<file path="src/rtl/axi_vdma_pkg.sv">
// Shared VDMA types: write-client FSM states, AXI encodings and a constant log2 helper.
package axi_vdma_pkg;

  typedef enum logic [2:0] {IDLE, REQ, ARB, ADDR, DATA, RESP, DONE} wr_client_e;

  localparam logic [1:0] AXI_BURST_INCR = 2'b01;
  localparam logic [1:0] AXI_RESP_OKAY  = 2'b00;

  function automatic int clog2(input int value);
    int r;
    r = 0;
    for (int i = 0; i < 31; i++) begin
      if ((1 << i) < value) r = i + 1;
    end
    return r;
  endfunction

endpackage

</file>
<file path="src/rtl/axi_wr_burst_client_if.sv">
// Command, write-data stream, lock-arbiter and AXI4 write-channel signals of the write client.
interface axi_wr_burst_client_if #(
  parameter int ADDR_WIDTH = 32,
  parameter int DATA_WIDTH = 64,
  parameter int ID_WIDTH   = 4
);
  logic                    cmd_valid, cmd_ready;
  logic [ADDR_WIDTH-1:0]   cmd_addr;
  logic                    din_valid, din_ready;
  logic [DATA_WIDTH-1:0]   din_data;
  logic                    wr_req, pend_wr, wr_done, err;
  logic [ID_WIDTH-1:0]     awid;
  logic [ADDR_WIDTH-1:0]   awaddr;
  logic [7:0]              awlen;
  logic [2:0]              awsize;
  logic [1:0]              awburst;
  logic                    awvalid, awready;
  logic [DATA_WIDTH-1:0]   wdata;
  logic [DATA_WIDTH/8-1:0] wstrb;
  logic                    wlast, wvalid, wready;
  logic [ID_WIDTH-1:0]     bid;
  logic [1:0]              bresp;
  logic                    bvalid, bready;

  modport master (
    input  cmd_valid, cmd_addr, din_valid, din_data, pend_wr, awready, wready, bid, bresp, bvalid,
    output cmd_ready, din_ready, wr_req, wr_done, err, awid, awaddr, awlen, awsize, awburst,
           awvalid, wdata, wstrb, wlast, wvalid, bready
  );

  modport slave (
    output cmd_valid, cmd_addr, din_valid, din_data, pend_wr, awready, wready, bid, bresp, bvalid,
    input  cmd_ready, din_ready, wr_req, wr_done, err, awid, awaddr, awlen, awsize, awburst,
           awvalid, wdata, wstrb, wlast, wvalid, bready
  );
endinterface

</file>
<file path="src/rtl/axi_wr_burst_client.sv">
// Write-channel lock client: requests the bus, waits out pend_wr, then runs one AXI4 INCR burst.
// States: IDLE accept cmd | REQ 1-cycle request | ARB wait pend_wr low | ADDR AW | DATA W beats | RESP B | DONE release pulse
module axi_wr_burst_client
  import axi_vdma_pkg::*;
#(
  parameter int                   ADDR_WIDTH = 32,
  parameter int                   DATA_WIDTH = 64,
  parameter int                   ID_WIDTH   = 4,
  parameter logic [ID_WIDTH-1:0]  AXI_ID     = '0,
  parameter int                   BURST_LEN  = 16
) (
  input  logic                   clock,
  input  logic                   rst_n,
  axi_wr_burst_client_if.master  bus
);

  localparam int                 CNT_W     = $clog2(BURST_LEN + 1);
  localparam logic [CNT_W-1:0]   LAST_BEAT = CNT_W'(BURST_LEN - 1);
  localparam int                 SIZE_LOG2 = clog2(DATA_WIDTH / 8);

  wr_client_e            r_state, w_state_nxt;
  logic [ADDR_WIDTH-1:0] r_awaddr;
  logic [CNT_W-1:0]      r_beat_cnt;
  logic                  r_cmd_ready, r_wr_req, r_awvalid, r_in_data, r_bready, r_wr_done;
  logic                  w_cmd_ready_nxt, w_wr_req_nxt, w_awvalid_nxt, w_in_data_nxt;
  logic                  w_bready_nxt, w_wr_done_nxt;
  logic                  w_cmd_fire, w_aw_fire, w_w_fire, w_b_fire, w_last_beat;
  logic                  w_unused;

  assign w_cmd_fire  = r_cmd_ready & bus.cmd_valid;
  assign w_aw_fire   = r_awvalid & bus.awready;
  assign w_w_fire    = r_in_data & bus.din_valid & bus.wready;
  assign w_b_fire    = r_bready & bus.bvalid;
  assign w_last_beat = (r_beat_cnt == LAST_BEAT);
  assign w_unused    = ^bus.bid;

  // Moore flags are registered from the next state so they all read 0 while in reset.
  always_ff @(posedge clock or negedge rst_n) begin
    if (!rst_n) begin
      r_state     <= IDLE;
      r_cmd_ready <= 1'b0;
      r_wr_req    <= 1'b0;
      r_awvalid   <= 1'b0;
      r_in_data   <= 1'b0;
      r_bready    <= 1'b0;
      r_wr_done   <= 1'b0;
    end else begin
      r_state     <= w_state_nxt;
      r_cmd_ready <= w_cmd_ready_nxt;
      r_wr_req    <= w_wr_req_nxt;
      r_awvalid   <= w_awvalid_nxt;
      r_in_data   <= w_in_data_nxt;
      r_bready    <= w_bready_nxt;
      r_wr_done   <= w_wr_done_nxt;
    end
  end

  always_comb begin
    w_state_nxt = r_state;
    case (r_state)
      IDLE:    if (w_cmd_fire) w_state_nxt = REQ;
      REQ:     w_state_nxt = ARB;
      ARB:     if (!bus.pend_wr) w_state_nxt = ADDR;
      ADDR:    if (w_aw_fire) w_state_nxt = DATA;
      DATA:    if (w_w_fire && w_last_beat) w_state_nxt = RESP;
      RESP:    if (w_b_fire) w_state_nxt = DONE;
      DONE:    w_state_nxt = IDLE;
      default: w_state_nxt = IDLE;
    endcase
    w_cmd_ready_nxt = (w_state_nxt == IDLE);
    w_wr_req_nxt    = (w_state_nxt == REQ) || (w_state_nxt == ARB);
    w_awvalid_nxt   = (w_state_nxt == ADDR);
    w_in_data_nxt   = (w_state_nxt == DATA);
    w_bready_nxt    = (w_state_nxt == RESP);
    w_wr_done_nxt   = (w_state_nxt == DONE);
  end

  always_ff @(posedge clock or negedge rst_n) begin
    if (!rst_n) begin
      r_awaddr   <= '0;
      r_beat_cnt <= '0;
    end else begin
      if (w_cmd_fire) r_awaddr <= bus.cmd_addr;
      if (w_w_fire) r_beat_cnt <= w_last_beat ? '0 : r_beat_cnt + 1'b1;
    end
  end

  assign bus.cmd_ready = r_cmd_ready;
  assign bus.wr_req    = r_wr_req;
  assign bus.wr_done   = r_wr_done;
  assign bus.err       = w_b_fire & (bus.bresp != AXI_RESP_OKAY);
  assign bus.awid      = AXI_ID;
  assign bus.awaddr    = r_awaddr;
  assign bus.awlen     = 8'(BURST_LEN - 1);
  assign bus.awsize    = 3'(SIZE_LOG2);
  assign bus.awburst   = AXI_BURST_INCR;
  assign bus.awvalid   = r_awvalid;
  assign bus.wdata     = bus.din_data;
  assign bus.wstrb     = '1;
  assign bus.wlast     = r_in_data & w_last_beat;
  assign bus.wvalid    = r_in_data & bus.din_valid;
  assign bus.din_ready = r_in_data & bus.wready;
  assign bus.bready    = r_bready;

endmodule

</file>
<file path="src/flat_wrapper.sv">
// flat-port wrapper written by rule: the top's interface ports become plain ports
module axi_wr_burst_client_flat import axi_vdma_pkg::*;
#(
  parameter int                   ADDR_WIDTH = 32,
  parameter int                   DATA_WIDTH = 64,
  parameter int                   ID_WIDTH   = 4,
  parameter logic [ID_WIDTH-1:0]  AXI_ID     = '0,
  parameter int                   BURST_LEN  = 16
)
  (clock, rst_n, bus_cmd_valid, bus_cmd_addr, bus_din_valid, bus_din_data, bus_pend_wr, bus_awready, bus_wready, bus_bid, bus_bresp, bus_bvalid, bus_cmd_ready, bus_din_ready, bus_wr_req, bus_wr_done, bus_err, bus_awid, bus_awaddr, bus_awlen, bus_awsize, bus_awburst, bus_awvalid, bus_wdata, bus_wstrb, bus_wlast, bus_wvalid, bus_bready);
  axi_wr_burst_client_if #(.ADDR_WIDTH(ADDR_WIDTH), .DATA_WIDTH(DATA_WIDTH), .ID_WIDTH(ID_WIDTH)) bus_i ();
  input  logic clock;
  input  logic rst_n;
  input wire logic [$bits(bus_i.cmd_valid)-1:0] bus_cmd_valid;
  input wire logic [$bits(bus_i.cmd_addr)-1:0] bus_cmd_addr;
  input wire logic [$bits(bus_i.din_valid)-1:0] bus_din_valid;
  input wire logic [$bits(bus_i.din_data)-1:0] bus_din_data;
  input wire logic [$bits(bus_i.pend_wr)-1:0] bus_pend_wr;
  input wire logic [$bits(bus_i.awready)-1:0] bus_awready;
  input wire logic [$bits(bus_i.wready)-1:0] bus_wready;
  input wire logic [$bits(bus_i.bid)-1:0] bus_bid;
  input wire logic [$bits(bus_i.bresp)-1:0] bus_bresp;
  input wire logic [$bits(bus_i.bvalid)-1:0] bus_bvalid;
  output wire logic [$bits(bus_i.cmd_ready)-1:0] bus_cmd_ready;
  output wire logic [$bits(bus_i.din_ready)-1:0] bus_din_ready;
  output wire logic [$bits(bus_i.wr_req)-1:0] bus_wr_req;
  output wire logic [$bits(bus_i.wr_done)-1:0] bus_wr_done;
  output wire logic [$bits(bus_i.err)-1:0] bus_err;
  output wire logic [$bits(bus_i.awid)-1:0] bus_awid;
  output wire logic [$bits(bus_i.awaddr)-1:0] bus_awaddr;
  output wire logic [$bits(bus_i.awlen)-1:0] bus_awlen;
  output wire logic [$bits(bus_i.awsize)-1:0] bus_awsize;
  output wire logic [$bits(bus_i.awburst)-1:0] bus_awburst;
  output wire logic [$bits(bus_i.awvalid)-1:0] bus_awvalid;
  output wire logic [$bits(bus_i.wdata)-1:0] bus_wdata;
  output wire logic [$bits(bus_i.wstrb)-1:0] bus_wstrb;
  output wire logic [$bits(bus_i.wlast)-1:0] bus_wlast;
  output wire logic [$bits(bus_i.wvalid)-1:0] bus_wvalid;
  output wire logic [$bits(bus_i.bready)-1:0] bus_bready;
  assign bus_i.cmd_valid = bus_cmd_valid;
  assign bus_i.cmd_addr = bus_cmd_addr;
  assign bus_i.din_valid = bus_din_valid;
  assign bus_i.din_data = bus_din_data;
  assign bus_i.pend_wr = bus_pend_wr;
  assign bus_i.awready = bus_awready;
  assign bus_i.wready = bus_wready;
  assign bus_i.bid = bus_bid;
  assign bus_i.bresp = bus_bresp;
  assign bus_i.bvalid = bus_bvalid;
  assign bus_cmd_ready = bus_i.cmd_ready;
  assign bus_din_ready = bus_i.din_ready;
  assign bus_wr_req = bus_i.wr_req;
  assign bus_wr_done = bus_i.wr_done;
  assign bus_err = bus_i.err;
  assign bus_awid = bus_i.awid;
  assign bus_awaddr = bus_i.awaddr;
  assign bus_awlen = bus_i.awlen;
  assign bus_awsize = bus_i.awsize;
  assign bus_awburst = bus_i.awburst;
  assign bus_awvalid = bus_i.awvalid;
  assign bus_wdata = bus_i.wdata;
  assign bus_wstrb = bus_i.wstrb;
  assign bus_wlast = bus_i.wlast;
  assign bus_wvalid = bus_i.wvalid;
  assign bus_bready = bus_i.bready;
  axi_wr_burst_client #(.ADDR_WIDTH(ADDR_WIDTH), .DATA_WIDTH(DATA_WIDTH), .ID_WIDTH(ID_WIDTH), .AXI_ID(AXI_ID), .BURST_LEN(BURST_LEN)) u_core (.clock(clock), .rst_n(rst_n), .bus(bus_i));
endmodule
</file>
<file path="config.mk">
export PLATFORM = asap7
export DESIGN_NAME = axi_wr_burst_client_flat
export DESIGN_NICKNAME = d
export VERILOG_FILES = /design/src/rtl/axi_vdma_pkg.sv /design/src/rtl/axi_wr_burst_client_if.sv /design/src/rtl/axi_wr_burst_client.sv /design/src/flat_wrapper.sv
export SDC_FILE = /design/constraint.sdc
export NUM_CORES = 1
export LEC_CHECK = 0
export BUFFER_PORTS_ARGS = -buffer_cell BUFx2_ASAP7_75t_R
export CORE_ASPECT_RATIO = 0.7
export CORE_MARGIN = 1
export CORE_UTILIZATION = 41
export CORNER = TC
export CTS_CLUSTER_SIZE = 12
export DETAILED_ROUTE_END_ITERATION = 6
export PLACE_DENSITY = 0.82
export SYNTH_ARGS = -nofsm -noshare
export SYNTH_HDL_FRONTEND = slang
export SYNTH_SLANG_ARGS = --single-unit
</file>
<file path="constraint.sdc">
# times in ps, capacitances in fF
create_clock -name clock -period 320 [get_ports clock]
set_clock_uncertainty 15 [all_clocks]
set_input_delay 64 -clock clock [delete_from_list [all_inputs] [get_ports clock]]
set_output_delay 64 -clock clock [all_outputs]
set_load 2 [all_outputs]
</file>
<file path="asap7_excerpts/config.mk">
# Some lines of asap7/config.mk
# A value set with ?= is a default, which the design's own settings replace.
export DONT_USE_CELLS          = *x1p*_ASAP7* *xp*_ASAP7*
export DONT_USE_CELLS          += SDF* ICG*
export IO_PLACER_H             ?= M4
export IO_PLACER_V             ?= M5
export MIN_ROUTING_LAYER       ?= M2
export MIN_CLK_ROUTING_LAYER   ?= M4
export MAX_ROUTING_LAYER       ?= M7
</file>
<file path="asap7_excerpts/tech.lef">
# Some lines of asap7/lef/asap7_tech_1x_201209.lef
LAYER M2
  TYPE ROUTING ;
  DIRECTION HORIZONTAL ;
  WIDTH 0.018 ;
  PITCH 0.045 0.036 ;
END M2
LAYER M3
  TYPE ROUTING ;
  DIRECTION VERTICAL ;
  PITCH 0.036 ;
  WIDTH 0.018 ;
END M3
LAYER M4
  TYPE ROUTING ;
  DIRECTION HORIZONTAL ;
  PITCH 0.048 ;
  WIDTH 0.024 ;
END M4
LAYER M5
  TYPE ROUTING ;
  DIRECTION VERTICAL ;
  PITCH 0.048 ;
  WIDTH 0.024 ;
END M5
LAYER M6
  TYPE ROUTING ;
  DIRECTION HORIZONTAL ;
  PITCH 0.064 ;
  WIDTH 0.032 ;
END M6
LAYER M7
  TYPE ROUTING ;
  DIRECTION VERTICAL ;
  PITCH 0.064 ;
  WIDTH 0.032 ;
  TYPE ROUTING ;
  DIRECTION VERTICAL ;
END M7
# Some lines of asap7/lef/asap7sc7p5t_28_R_1x_220121a.lef
SITE asap7sc7p5t
  CLASS CORE ;
  SIZE 0.054 BY 0.270 ;
END asap7sc7p5t
</file>
<file path="asap7_excerpts/setRC.tcl">
# Some lines of asap7/setRC.tcl
# kohm/um and fF/um, for estimates until the routed wires are extracted.
set_layer_rc -layer M2 -resistance 4.62311E-02 -capacitance 1.84542E-01
set_layer_rc -layer M3 -resistance 3.63251E-02 -capacitance 1.53955E-01
set_layer_rc -layer M4 -resistance 2.03083E-02 -capacitance 1.89434E-01
set_layer_rc -layer M5 -resistance 1.93005E-02 -capacitance 1.71593E-01
set_layer_rc -layer M6 -resistance 1.18619E-02 -capacitance 1.76146E-01
set_layer_rc -layer M7 -resistance 1.25311E-02 -capacitance 1.47030E-01
set_wire_rc -signal -resistance 3.23151E-02 -capacitance 1.73323E-01
set_wire_rc -clock -resistance 5.13971E-02 -capacitance 1.44549E-01
</file>
<file path="asap7_excerpts/cells.lib">
/* Parts of the Liberty data used for synthesis and timing (excerpt, values as in the source). It
   holds, for a selection of cell families, the type with the most instances after synthesis of the
   first run. Some cells of the worst setup path after synthesis of the first run are included. Some
   of that path's arcs have their delay table, with only the index points near the path's slews and
   loads. Where several tables fit an arc's edges, the slowest sets its delay; tables that set no
   delay on this path are left out. Further tables are examples, with their first few index points
   only. All files have the units and conditions of the first. Everything else is left out. */
/* asap7/lib/NLDM/asap7sc7p5t_AO_RVT_TT_nldm_211120.lib.gz */
library (asap7sc7p5t_AO_RVT_TT_nldm_211120) {
  delay_model : table_lookup;
  capacitive_load_unit (1,ff);
  leakage_power_unit : "1pW";
  time_unit : "1ps";
  voltage_unit : "1V";
  input_threshold_pct_fall : 50;
  input_threshold_pct_rise : 50;
  nom_temperature : 25;
  nom_voltage : 0.7;
  output_threshold_pct_fall : 50;
  output_threshold_pct_rise : 50;
  slew_lower_threshold_pct_fall : 10;
  slew_lower_threshold_pct_rise : 10;
  slew_upper_threshold_pct_fall : 90;
  slew_upper_threshold_pct_rise : 90;
  operating_conditions (PVT_0P7V_25C) {
    process : 1;
    temperature : 25;
    voltage : 0.7;
  }
  cell (AO21x1_ASAP7_75t_R) {
    area : 0.08748;
    leakage_power () {
      value : 121.333;
    }
    pin (Y) {
      direction : output;
      function : "(A1 * A2) + (B)";
    }
    pin (A1) {
      direction : input;
      capacitance : 0.556025;
    }
    pin (A2) {
      direction : input;
      capacitance : 0.57002;
    }
    pin (B) {
      direction : input;
      capacitance : 0.570737;
    }
  }
}
/* asap7/lib/NLDM/asap7sc7p5t_INVBUF_RVT_TT_nldm_220122.lib.gz */
library (asap7sc7p5t_INVBUF_RVT_TT_nldm_211120) {
  lu_table_template (delay_template_7x7_x1) {
    variable_1 : input_net_transition;
    variable_2 : total_output_net_capacitance;
  }
  cell (BUFx2_ASAP7_75t_R) {
    area : 0.0729;
    leakage_power () {
      value : 136.426;
    }
    pin (Y) {
      direction : output;
      function : "A";
    }
    pin (A) {
      direction : input;
      capacitance : 0.534279;
    }
  }
  cell (INVx1_ASAP7_75t_R) {
    area : 0.04374;
    leakage_power () {
      value : 51.1588;
    }
    pin (Y) {
      direction : output;
      function : "!A";
    }
    pin (A) {
      direction : input;
      capacitance : 0.619928;
    }
  }
  cell (INVx4_ASAP7_75t_R) {
    area : 0.08748;
    pin (Y) {
      direction : output;
      function : "!A";
      timing () {
        related_pin : "A";
        timing_sense : negative_unate;
        timing_type : combinational;
        cell_rise (delay_template_7x7_x1) {
          index_1 ("10, 20, 40");
          index_2 ("2.88, 5.76");
          values ( \
            "8.37148, 11.3026", \
            "11.1416, 14.9496", \
            "14.9641, 20.2065" \
          );
        }
      }
    }
    pin (A) {
      direction : input;
      capacitance : 2.33645;
    }
  }
}
/* asap7/lib/NLDM/asap7sc7p5t_OA_RVT_TT_nldm_211120.lib.gz */
library (asap7sc7p5t_OA_RVT_TT_nldm_211120) {
  lu_table_template (delay_template_7x7_x1) {
    variable_1 : input_net_transition;
    variable_2 : total_output_net_capacitance;
  }
  cell (OA22x2_ASAP7_75t_R) {
    area : 0.1458;
    pin (Y) {
      direction : output;
      function : "(A1 * B1) + (A1 * B2) + (A2 * B1) + (A2 * B2)";
      timing () {
        related_pin : "A1";
        timing_sense : positive_unate;
        timing_type : combinational;
        when : "(!A2 * B1 * !B2)";
        cell_fall (delay_template_7x7_x1) {
          index_1 ("10, 20, 40");
          index_2 ("2.88, 5.76, 11.52");
          values ( \
            "29.7235, 35.6626, 45.9224", \
            "32.2289, 38.1707, 48.434", \
            "36.9077, 42.9272, 53.1971" \
          );
        }
      }
    }
    pin (A1) {
      direction : input;
      capacitance : 0.547235;
    }
    pin (A2) {
      direction : input;
      capacitance : 0.585863;
    }
    pin (B1) {
      direction : input;
      capacitance : 0.500152;
    }
    pin (B2) {
      direction : input;
      capacitance : 0.554659;
    }
  }
  cell (OA31x2_ASAP7_75t_R) {
    area : 0.2187;
    pin (Y) {
      direction : output;
      function : "(A1 * B1) + (A2 * B1) + (A3 * B1)";
      timing () {
        related_pin : "A1";
        timing_sense : positive_unate;
        timing_type : combinational;
        cell_rise (delay_template_7x7_x1) {
          index_1 ("5, 10");
          index_2 ("1.44, 2.88");
          values ( \
            "27.7144, 31.7288", \
            "29.1432, 33.15" \
          );
        }
      }
    }
    pin (A1) {
      direction : input;
      capacitance : 0.881756;
    }
    pin (A2) {
      direction : input;
      capacitance : 0.886317;
    }
    pin (A3) {
      direction : input;
      capacitance : 1.06364;
    }
    pin (B1) {
      direction : input;
      capacitance : 0.5018;
    }
  }
}
/* asap7/lib/NLDM/asap7sc7p5t_SEQ_RVT_TT_nldm_220123.lib */
library (asap7sc7p5t_SEQ_RVT_TT_nldm_220123) {
  lu_table_template (delay_template_7x7) {
    variable_1 : input_net_transition;
    variable_2 : total_output_net_capacitance;
  }
  power_lut_template (passive_power_template_7x1) {
    variable_1 : input_transition_time;
  }
  cell (DFFASRHQNx1_ASAP7_75t_R) {
    area : 0.37908;
    leakage_power () {
      value : 288.555;
    }
    pin (QN) {
      direction : output;
      function : "IQN";
      timing () {
        related_pin : "CLK";
        timing_sense : non_unate;
        timing_type : rising_edge;
        cell_fall (delay_template_7x7) {
          index_1 ("5, 10, 20");
          index_2 ("1.44, 2.88, 5.76");
          values ( \
            "58.133, 67.2161, 80.6453", \
            "59.8579, 68.9454, 82.3745", \
            "63.2169, 72.3062, 85.7377" \
          );
        }
      }
    }
    pin (CLK) {
      direction : input;
      capacitance : 0.462899;
      internal_power () {
        when : "(!D * !RESETN * !SETN * !QN)";
        rise_power (passive_power_template_7x1) {
          index_1 ("5, 10, 20");
          values ( \
            "0.267014, 0.264108, 0.259228" \
          );
        }
      }
    }
    pin (D) {
      direction : input;
      capacitance : 0.561679;
    }
    pin (RESETN) {
      direction : input;
      capacitance : 0.73979;
    }
    pin (SETN) {
      direction : input;
      capacitance : 1.07945;
    }
    ff (IQN,IQNN) {
      clear : "!SETN";
      clocked_on : "CLK";
      next_state : "!D";
      preset : "!RESETN";
    }
  }
}
/* asap7/lib/NLDM/asap7sc7p5t_SIMPLE_RVT_TT_nldm_211120.lib.gz */
library (asap7sc7p5t_SIMPLE_RVT_TT_nldm_211120) {
  lu_table_template (delay_template_7x7_x1) {
    variable_1 : input_net_transition;
    variable_2 : total_output_net_capacitance;
  }
  cell (AND3x1_ASAP7_75t_R) {
    area : 0.08748;
    leakage_power () {
      value : 100.76;
    }
    pin (Y) {
      direction : output;
      function : "(A * B * C)";
    }
    pin (A) {
      direction : input;
      capacitance : 0.589755;
    }
    pin (B) {
      direction : input;
      capacitance : 0.553015;
    }
    pin (C) {
      direction : input;
      capacitance : 0.55229;
    }
  }
  cell (OR3x1_ASAP7_75t_R) {
    area : 0.08748;
    pin (Y) {
      direction : output;
      function : "(A) + (B) + (C)";
      timing () {
        related_pin : "B";
        timing_sense : positive_unate;
        timing_type : combinational;
        cell_fall (delay_template_7x7_x1) {
          index_1 ("20, 40, 80");
          index_2 ("0.72, 1.44");
          values ( \
            "30.9661, 34.5532", \
            "35.4464, 39.0772", \
            "42.1911, 46.0072" \
          );
        }
      }
    }
    pin (A) {
      direction : input;
      capacitance : 0.591509;
    }
    pin (B) {
      direction : input;
      capacitance : 0.553062;
    }
    pin (C) {
      direction : input;
      capacitance : 0.553348;
    }
  }
  cell (OR4x1_ASAP7_75t_R) {
    area : 0.10206;
    pin (Y) {
      direction : output;
      function : "(A) + (B) + (C) + (D)";
      timing () {
        related_pin : "D";
        timing_sense : positive_unate;
        timing_type : combinational;
        cell_fall (delay_template_7x7_x1) {
          index_1 ("10, 20");
          index_2 ("1.44, 2.88");
          values ( \
            "41.7428, 48.3407", \
            "43.6281, 50.2253" \
          );
        }
      }
    }
    pin (A) {
      direction : input;
      capacitance : 0.596175;
    }
    pin (B) {
      direction : input;
      capacitance : 0.551855;
    }
    pin (C) {
      direction : input;
      capacitance : 0.547777;
    }
    pin (D) {
      direction : input;
      capacitance : 0.567232;
    }
  }
}
</file>
# Use of the excerpt's cells after synthesis of the first run

Cells by type:

| library cell                  | number | total area (um2) |
|---|---|---|
| BUFx2                         | 99     | 7.217 |
| INVx1                         | 50     | 2.187 |
| DFFASRHQNx1                   | 46     | 17.438 |
| AND3x1                        | 33     | 2.887 |
| AO21x1                        | 32     | 2.799 |
| OR3x1                         | 4      | 0.350 |
| OR4x1                         | 2      | 0.204 |
| OA31x2                        | 1      | 0.219 |
| OA22x2                        | 1      | 0.146 |
| INVx4                         | 1      | 0.087 |
| types not in the excerpt (19) | 31     | 3.368 |
| total                         | 300    | 36.902 |

# Slew, load and delay along the worst setup path after synthesis of the first run

No wires, ideal clock.

Path type: reg-to-reg
Clock arrival at the launching flip-flop: 0.0 ps

Arcs:

| library cell | arc     | transitions | slew at the input (ps) | output load (fF) | arc delay (ps) | arrival at the output (ps) |
|---|---|---|---|---|---|---|
| DFFASRHQNx1  | CLK->QN | rise->fall  | 0.0                    | 2.57             | 63.5           | 63.5 |
| OR3x1        | B->Y    | fall->fall  | 35.9                   | 1.13             | 36.6           | 100.2 |
| OR4x1        | D->Y    | fall->fall  | 15.2                   | 2.57             | 47.9           | 148.0 |
| OA22x2       | A1->Y   | fall->fall  | 26.7                   | 4.48             | 37.1           | 185.2 |
| INVx4        | A->Y    | fall->rise  | 22.0                   | 1.43             | 9.5            | 194.7 |
| OA31x2       | A1->Y   | rise->rise  | 9.8                    | 0.56             | 26.6           | 221.3 |

Arrival: 221.3 ps
Data required time: 286.0 ps
Path slack: 64.7 ps

==> results.toml, run 1 <==
[outcome]
status = "finished, final reports clean"

[worst_setup_path]
critical_path_buf_inv_count = 2
critPathLaunchType = "register"
cp_data_arrival_time_ps = 232
crit_family = "simple AND/OR/NAND/NOR gates"
crit_type = "register to output port"
crit_required_ps = 241
max_stage_delay_ps = 69
cp-end-kind = "output port"
crit_chain = "OR3x1 -> OR4x2 -> INVx2 -> BUFx3"
critPathSlowestCell = "DFFASRHQNx1"
path_max_fanout = 2

[global_routing]
track_usage_pct = 6.44
grt_max_degree = 47
grt-ovfl-total = 0
grt_pass1_wl_um = 1120
grt_pass1_vias = 2451

[logic_synthesis]
synth-warning-count = 1
ys_seq_area_share_pct = 47.3
synth_fa_ha_area_share_pct = 0
ys_ff_latch = 46
ys_types = 29
synth_compound_area_share_pct = 11.9
synth_area_leader_cell = "DFFASRHQNx1"
synthTopCellsByArea = "DFFASRHQNx1 (47%), BUFx2 (20%), AND3x1 (7.8%)"
syn_avg_cell_area_um2 = 0.123
synthSimpleGateAreaFrac_pct = 13.6
synth-xor-area-share_pct = 1.30
yosysTopAreaCellShare_pct = 47.3
syn_area_um2 = 36.9
syn-instance-count = 300
synth_comb_area_leader = "buffers and inverters"

[clock_network]
tritoncts = "built"
htree_levels = 2
cts_num_sinks = 46
clk_pin_slew_ps = 27
cts_buffer_depth = 2
cts-root-buf = "BUFx4"
cts-buffers-inserted = 5
clock_latency_ps = 57

[power]
p_leak_nw = 26.8
ir_drop_mv = 5.97
p_per_area_nw_per_um2 = 17300

[placed_design]
dp_hpwl_um = 540
gp_congestion = 0.521
dp.cells = 414
portBuffers = 82

[layout]
fin_cells = 424
final_common_cell = "BUFx2"
fill_cells = 466
area_growth_pct = 13.4
nets = 475
final_cell_mix = "BUFx2 (81), TIEHIx1 (61), INVx1 (49), DFFASRHQNx1 (46), AND3x1 (33)"
n_antenna_cell = 0
drive_gt1_share_pct = 32.2

[drt]
vias = 2559
wl_m2_um = 274
drtIter0Drc = 52
wl_per_cell_um = 1.69
dr.pass1.iters = 3
routed_wl_um = 718
post-route-drc-count = 0
wl_m4_um = 82
wl_m3_um = 304
drtAntennaViolNets = 0
vias_per_cell = 6.04

[timing]
worst_pin_slew_ps = 211
timing.fmax_mhz = 3220
rsz0062_at_grt = "false"
min_period_ps = 311
hold_viol_final = 0
period_share_pct = 97.1
slew_headroom_pct = 34.1
slew_viol_final = 0
finalSetupTns_ps = 0
setup-violations-final = 0

[die]
die_y_um = 9.94
initial_core_util_pct = 41.8
coreArea_um2 = 88.4
dieArea_um2 = 133
die_w_um = 13.3
rows = 29
io_pins = 240

[min_path]
hp-class = "input port to register"

[job]
drv_cap = 0
==> cells by family after synthesis <==
family	Yosys count
buffers and inverters	150
other	2
AND/OR/NAND/NOR	55
XOR/XNOR	3
AO/OA/AOI/OAI	44
flip-flops	46
==> flip-flops by register name, indices dropped and copies added (netlist names) <==
| register | count |
|---|---|
| u_core.r_in_data | 1 |
| u_core.bus.wr_req | 1 |
| u_core.bus.awaddr | 32 |
| u_core.bus.wr_done | 1 |
| u_core.r_beat_cnt | 5 |
| u_core.bus.awvalid | 1 |
| u_core.r_state | 3 |
| u_core.bus.cmd_ready | 1 |
| u_core.bus.bready | 1 |
==> stage by stage <==
step	util [%]	area (um2)	setup slack (ps)	power, mW	hold slack (ps)
4_1_cts	47.3	41.8	1.15	0.728	10.3
2_1_floorplan	-	39.9	64.7	0.543	27.8
5_1_grt	47.3	41.8	3.09	0.751	8.65
3_3_place_gp	46.1	40.7	57.2	0.616	53.4
3_5_place_dp	46.1	40.7	54.0	0.622	53.5
6_report	47.3	41.8	9.20	0.724	10.9
==> routing by layer <==
layer / GRT usage [%] / vias to the layer above / part of all wire [%]
M6: 1.16 / 0 / 1.3
M1: - / 913 / -
M4: 2.95 / 121 / 11
M5: 2.30 / 36 / 6.7
M3: 11.7 / 198 / 42
M7: 0 / - / 0
M2: 14.2 / 1291 / 38
==> final cells by class <==
cell class | count | area [um2] | area share [%]
flip-flops and latches | 46 | 17.4 | 41.7
multi-input cells | 102 | 9.89 | 23.6
repair buffers | 88 | 6.52 | 15.6
tie cells | 71 | 3.11 | 7.42
inverters | 51 | 2.29 | 5.47
well taps | 58 | 1.69 | 4.04
clock buffers | 6 | 0.714 | 1.71
clock inverters | 2 | 0.190 | 0.453
==> power breakdown <==
| group | total [mW] | internal (mW) | switching, mW |
|---|---|---|---|
| clock network | 0.103 | 0.0451 | 0.0580 |
| logic | 0.326 | 0.154 | 0.173 |
| registers | 0.295 | 0.264 | 0.0303 |
| total | 0.724 | 0.463 | 0.261 |
==> cells in the mapped netlist <==
cell type / count
AND4x2: 2
OR3x1: 4
AO22x1: 1
OR4x1: 2
TIEHIx1: 1
OA22x2: 1
TIELOx1: 1
AND4x1: 1
AOI22x1: 1
XOR2x2: 2
OA21x2: 4
OAI21x1: 1
AND5x1: 1
INVx1: 50
AOI211x1: 1
AO21x1: 32
OA31x2: 1
AO221x1: 1
AND2x2: 7
INVx4: 1
AND3x1: 33
XNOR2x2: 1
NAND2x1: 2
NOR2x1: 1
BUFx2: 99
OR4x2: 1
OA211x2: 1
OR5x1: 1
DFFASRHQNx1: 46
==> final timing paths <==
kind,from,end,slack (ps),depth (start not counted)
max in group asynchronous,rst_n,u_core.bus.awaddr[3],220,1
setup / recovery,u_core.r_beat_cnt[2],bus_wlast,9,4
hold / removal,bus_cmd_addr[10],u_core.bus.awaddr[10],11,2
min in group asynchronous,rst_n,u_core.bus.awaddr[15],26,1
setup reg to reg,u_core.r_beat_cnt[2],u_core.bus.wr_req,55,5
hold reg to reg,u_core.r_beat_cnt[4],u_core.r_beat_cnt[4],52,2
==> repair_timing <==
item	4_1_cts	5_1_grt
resized for setup	0	2
setup buffers	2	0
endpoints found under the hold margin	0	0
hold buffers	0	0
endpoints found under the setup margin	1	1
pin swaps	0	2
==> worst reg2reg max path, delay by kind of cell, from the launching register on <==
family | cells | stage delay, ps
flip-flops | 1 | 69
AO/OA/AOI/OAI | 2 | 67
buffers and inverters | 1 | 11
AND/OR/NAND/NOR | 2 | 88
(Power assumes the default switching activity.)
==> run 2, diff against run 1 <==
--- a/config.mk
+++ b/config.mk
@@ -5,10 +5,12 @@
 export SDC_FILE = /design/constraint.sdc
 export NUM_CORES = 1
 export LEC_CHECK = 0
+export ABC_AREA = 1
 export BUFFER_PORTS_ARGS = -buffer_cell BUFx2_ASAP7_75t_R
+export CAP_MARGIN = 25
 export CORE_ASPECT_RATIO = 0.7
 export CORE_MARGIN = 1
-export CORE_UTILIZATION = 41
+export CORE_UTILIZATION = 42
 export CORNER = TC
 export CTS_CLUSTER_SIZE = 12
 export DETAILED_ROUTE_END_ITERATION = 6
==> run 2 against run 1 <==
Against the previous run: core utilization is 0.92 points higher; wire length shrank 9.5%; die area increased by 2.6%; global-route usage is 0.49 points lower; total power is 9.5% higher; design area increased by 3.4%; worst setup slack improved by 16 ps; synthesized cell count up 4.0%; cell count grew 1.9%; clock-buffer cell count stayed put.
==> results.toml, run 2 <==
[layout]
largest_reg_flops = 32
final_cell_mix = "BUFx2 (82), TIEHIx1 (61), DFFASRHQNx1 (46), INVx1 (45), NOR2x1 (40)"
drive_gt1_share_pct = 32.6
n_antenna_cell = 0
final_area_um2 = 43.3
nets = 485
final_util_pct = 48.3
final_common_cell = "BUFx2"
fin_cells = 432
area_growth_pct = 10.9

[logic_synthesis]
ys_ff_latch = 46
syn-instance-count = 312
ys_seq_area_share_pct = 44.7
syn_area_um2 = 39.0
synthFlopType = "DFFASRHQNx1"
syn_avg_cell_area_um2 = 0.125
synth_area_leader_cell = "DFFASRHQNx1"
synth_top_cells_by_count = "BUFx2 (93), DFFASRHQNx1 (46), INVx1 (45)"
yosysTopAreaCellShare_pct = 44.7
synth.most_common_cell = "BUFx2"
synth-warning-count = 1
ys_async_sr_fraction_pct = 100
synthTopCellsByArea = "DFFASRHQNx1 (45%), BUFx2 (17%), NOR2x1 (9.0%)"
ys_types = 27

[worst_setup_path]
crit_required_ps = 241
cp-end-kind = "output port"
reg2regPathDepth = 8
r2r_end = "u_core.bus.wr_req"
cp_data_arrival_time_ps = 215
crit_type = "register to output port"
path_max_fanout = 3
critPathLaunchType = "register"
r2r-start = "u_core.r_state[2]"
regToRegSetupSlack_ps = 64

[drt]
dr.pass1.iters = 4
vias = 2390
drtIter0Drc = 44
routed_wl_um = 650
vias_per_cell = 5.53
drtAntennaViolNets = 0
post-route-drc-count = 0
wl_per_cell_um = 1.50

[placed_design]
gp_congestion = 0.536
portBuffers = 82
placed_area_um2 = 42.6
dp_hpwl_um = 519
dp.cells = 426

[clock_network]
cts-root-buf = "BUFx4"
htree_levels = 2
cts_buffer_depth = 2
hold_buffers = 0
tritoncts = "built"
post_cts_resized = 0
clk_pin_slew_ps = 24
clock_latency_ps = 55
postCtsSetupBuffers = 0
cts-buffers-inserted = 5
cts_num_sinks = 46

[timing]
rsz0062_at_grt = "false"
slew_headroom_pct = 37.2
period_share_pct = 92.0
slew_viol_final = 0
hold_viol_final = 0
min_period_ps = 294
finalSetupTns_ps = 0
setup-violations-final = 0
timing.fmax_mhz = 3400
worst_pin_slew_ps = 201

[die]
die_w_um = 13.5
dieArea_um2 = 136
die_y_um = 10.1
io_pins = 240
coreArea_um2 = 89.6
rows = 29
initial_core_util_pct = 43.5

[power]
pwr-share-comb_pct = 46.4
p_int_mw = 0.482
ir_drop_mv = 2.80
swShare_pct = 39.2
p_sw_mw = 0.310
p_leak_nw = 26.4
power_frac_clock_pct = 11.1
p_per_area_nw_per_um2 = 18300
power_frac_seq_pct = 42.5

[global_routing]
track_usage_pct = 5.94
gr-usage-m3_pct = 9.83
grt_max_degree = 47
grt_pass1_wl_um = 1040
grt-ovfl-total = 0
grtUsagem2_pct = 12.5
grt_pass1_vias = 2376
grt.m4_usage_pct = 3.13
busiest_layer = "M2"

[min_path]
hp-class = "input port to register"
min_from = "bus_cmd_addr[4]"
hold_depth = 2
holdPathEnd = "u_core.bus.awaddr[4]"

[outcome]
status = "finished, final reports clean"

[job]
drv_cap = 0
[run 2: cell count changes in the layout (fill, tap and decap cells not counted), sizes merged, moves of 2 or more]
cell,delta
AND2,-2
AND3,-33
AND4,-3
AOI21,+6
BUF,-4
NAND2,+7
NAND3,+3
NOR2,+48
OA21,-3
OR3,-4
OR4,-3
[run 2: final cells by class]
cell class,count,area (um2)
clock buffer,6,0.685
fill,467,46.4
inverter,54,2.62
multi-input combinational,113,11.6
sequential,46,17.4
tap,58,1.69
tie,71,3.11
timing repair buffer,84,6.15
[run 2: critical path, stage by stage (launching register included)]
cell and delay [ps]:
DFFASRHQNx1 77, NOR2x2 19, AND5x1 40, BUFx2 23
[run 2: cell families after synthesis]
kind of cell / Yosys count / synth area share [%]
AOI/OAI and AO/OA: 41 / 9.83
xor gates and xnor gates: 3 / 1.23
other: 2 / 0.224
buffers and inverters: 151 / 25.4
and+or+nand+nor: 69 / 18.6
DFF: 46 / 44.7
[run 2: through the flow]
step           power, mW  worst slack [ps]  hold slack, ps
5_1_grt            0.827              17.2            7.61
3_5_place_dp       0.713              61.7            46.7
3_3_place_gp       0.706              64.6            45.2
6_report           0.792              25.6            10.3
2_1_floorplan      0.637              80.2            27.8
4_1_cts            0.800              23.5            9.24
[run 2: routing by layer]
metal | up-vias | wire length [um]
M7 | - | 0
M6 | 0 | 19
M5 | 54 | 69
M4 | 135 | 83
M3 | 172 | 244
M2 | 1147 | 232
M1 | 882 | -
[run 2: power groups by stage]
stage	logic, mW	clock network [mW]	registers, mW
after floorplan	0.305	0	0.332
after global placement	0.364	0	0.341
after detailed placement	0.370	0	0.343
after CTS	0.371	0.0909	0.338
after global routing	0.389	0.0949	0.343
final	0.368	0.0876	0.337
[run 2: worst max-delay path by stage]
stage	slack, ps	startpoint	cells past startpoint	to
2_1_floorplan	80	u_core.r_state[1]	8	u_core.bus.wr_req
3_3_place_gp	65	u_core.r_state[2]	8	u_core.bus.wr_req
3_5_place_dp	62	u_core.r_state[2]	8	u_core.bus.wr_req
4_1_cts	23	u_core.r_beat_cnt[0]	3	bus_wlast
5_1_grt	17	u_core.r_beat_cnt[0]	3	bus_wlast
6_report	26	u_core.r_beat_cnt[0]	3	bus_wlast
==> run 3, diff against run 2 <==
--- a/config.mk
+++ b/config.mk
@@ -9,7 +9,7 @@
 export BUFFER_PORTS_ARGS = -buffer_cell BUFx2_ASAP7_75t_R
 export CAP_MARGIN = 25
 export CORE_ASPECT_RATIO = 0.7
-export CORE_MARGIN = 1
+export CORE_MARGIN = 3
 export CORE_UTILIZATION = 42
 export CORNER = TC
 export CTS_CLUSTER_SIZE = 12
==> run 3 against run 2 <==
Against the previous run: register-to-register slack got worse by 3 ps; wire length grew 38%; sequential power is essentially flat; first-iteration DRC count up 23%; die area increased by 81%.
==> results.toml, run 3 (synthesis gave the netlist of run 2 again) <==
[worst_setup_path]
crit_type = "register to output port"
critPathLaunchType = "register"
path_max_fanout = 3
cp-end-kind = "output port"
crit_required_ps = 241
cp_data_arrival_time_ps = 219

[clock_network]
cts_buffer_depth = 2
cts_num_sinks = 46
tritoncts = "built"
clock_latency_ps = 57
hold_buffers = 0
postCtsSetupBuffers = 0
post_cts_resized = 0
cts-root-buf = "BUFx4"
htree_levels = 2
clk_pin_slew_ps = 27
cts-buffers-inserted = 5

[placed_design]
dpl_worst_slack_ps = 61.9
placed_area_um2 = 42.5
dp_hpwl_um = 748
gp_congestion = 0.533
portBuffers = 82

[die]
initial_core_util_pct = 45.1
io_pins = 240
dieArea_um2 = 246
die_w_um = 17.5
die_y_um = 14.1
coreArea_um2 = 86.5
rows = 28

[timing]
worst_hold_slack_ps = 7.53
fin_ws_ps = 22.4
setup-violations-final = 0
worst_pin_slew_ps = 199
rsz0062_at_grt = "false"
hold_viol_final = 0
slew_headroom_pct = 37.9
finalSetupTns_ps = 0
slew_viol_final = 0
period_share_pct = 93.0
min_period_ps = 298
timing.fmax_mhz = 3360

[drt]
drtIter0Drc = 54
vias = 2369
wl_m2_um = 264
wl_per_cell_um = 2.07
wl_m3_um = 353
drtAntennaViolNets = 0
routed_wl_um = 894
vias_per_cell = 5.50
wl_m4_um = 152
dr.pass1.iters = 4
post-route-drc-count = 0

[power]
ir_drop_mv = 3.26
p_per_area_nw_per_um2 = 18900
p_leak_nw = 26.9

[job]
drv_cap = 0

[global_routing]
grt_pass1_vias = 2367
track_usage_pct = 4.35
grt_pass1_wl_um = 1330
grt_max_degree = 65
grt-ovfl-total = 0

[layout]
n_antenna_cell = 0
final_cell_mix = "BUFx2 (82), TIEHIx1 (61), DFFASRHQNx1 (46), INVx1 (45), NOR2x1 (40)"
drive_gt1_share_pct = 32.8
final_common_cell = "BUFx2"
area_growth_pct = 11.4
final_area_um2 = 43.5
largest_reg_flops = 32
nets = 484

[outcome]
status = "finished, final reports clean"

[min_path]
hp-class = "input port to register"
## run 3: cell count changes in the layout (fill, tap and decap cells not counted), sizes merged
cell	delta
INV	+1
## run 3: worst paths after layout
| check | end | from | cells after the start | slack, ps |
|---|---|---|---|---|
| max in group asynchronous | u_core.bus.awaddr[2] | rst_n | 1 | 222 |
| setup / recovery | bus_wlast | u_core.r_beat_cnt[0] | 3 | 22 |
| min in group asynchronous | u_core.bus.wr_req | rst_n | 1 | 25 |
| hold reg to reg | u_core.r_beat_cnt[4] | u_core.r_beat_cnt[4] | 1 | 46 |
| setup reg to reg | u_core.bus.cmd_ready | u_core.r_state[2] | 7 | 61 |
| hold / removal | u_core.bus.awaddr[30] | bus_cmd_addr[30] | 2 | 8 |
## run 3: stage by stage
stage          instances  util [%]  power [mW]
2_1_floorplan        381         -       0.637
3_3_place_gp         423      49.1       0.715
3_5_place_dp         423      49.1       0.724
4_1_cts              431      50.2       0.833
5_1_grt              431      50.2       0.862
6_report             431      50.2       0.821
## run 3: where the power goes
| part | leakage (nW) | switching (mW) | internal, mW | total, mW |
|---|---|---|---|---|
| logic | 17.7 | 0.201 | 0.173 | 0.374 |
| clock network | 1.24 | 0.0555 | 0.0534 | 0.109 |
| registers | 7.88 | 0.0678 | 0.270 | 0.337 |
## run 3: area by class of cell
type | instances | area [um2]
repair buffers | 83 | 6.12
fillers | 448 | 43.1
inverters | 54 | 2.62
tie cells | 71 | 3.11
clock inverters | 1 | 0.0875
flip-flops and latches | 46 | 17.4
multi-input cells | 113 | 11.6
well taps | 56 | 1.63
clock buffers | 7 | 0.889
## run 3: worst max-delay path, cell delays in order, from the launching register on
cell and delay (ps):
DFFASRHQNx1 78, NOR2x2 19, AND5x1 40, BUFx2 23
## run 3: per-layer routing
| metal | track usage [%] | up-vias | share of wire [%] |
|---|---|---|---|
| M7 | 0 | - | 0 |
| M6 | 0.814 | 0 | 1.7 |
| M5 | 2.52 | 56 | 12 |
| M4 | 3.69 | 120 | 17 |
| M3 | 7.60 | 175 | 39 |
| M2 | 7.36 | 1136 | 30 |
| M1 | - | 882 | - |
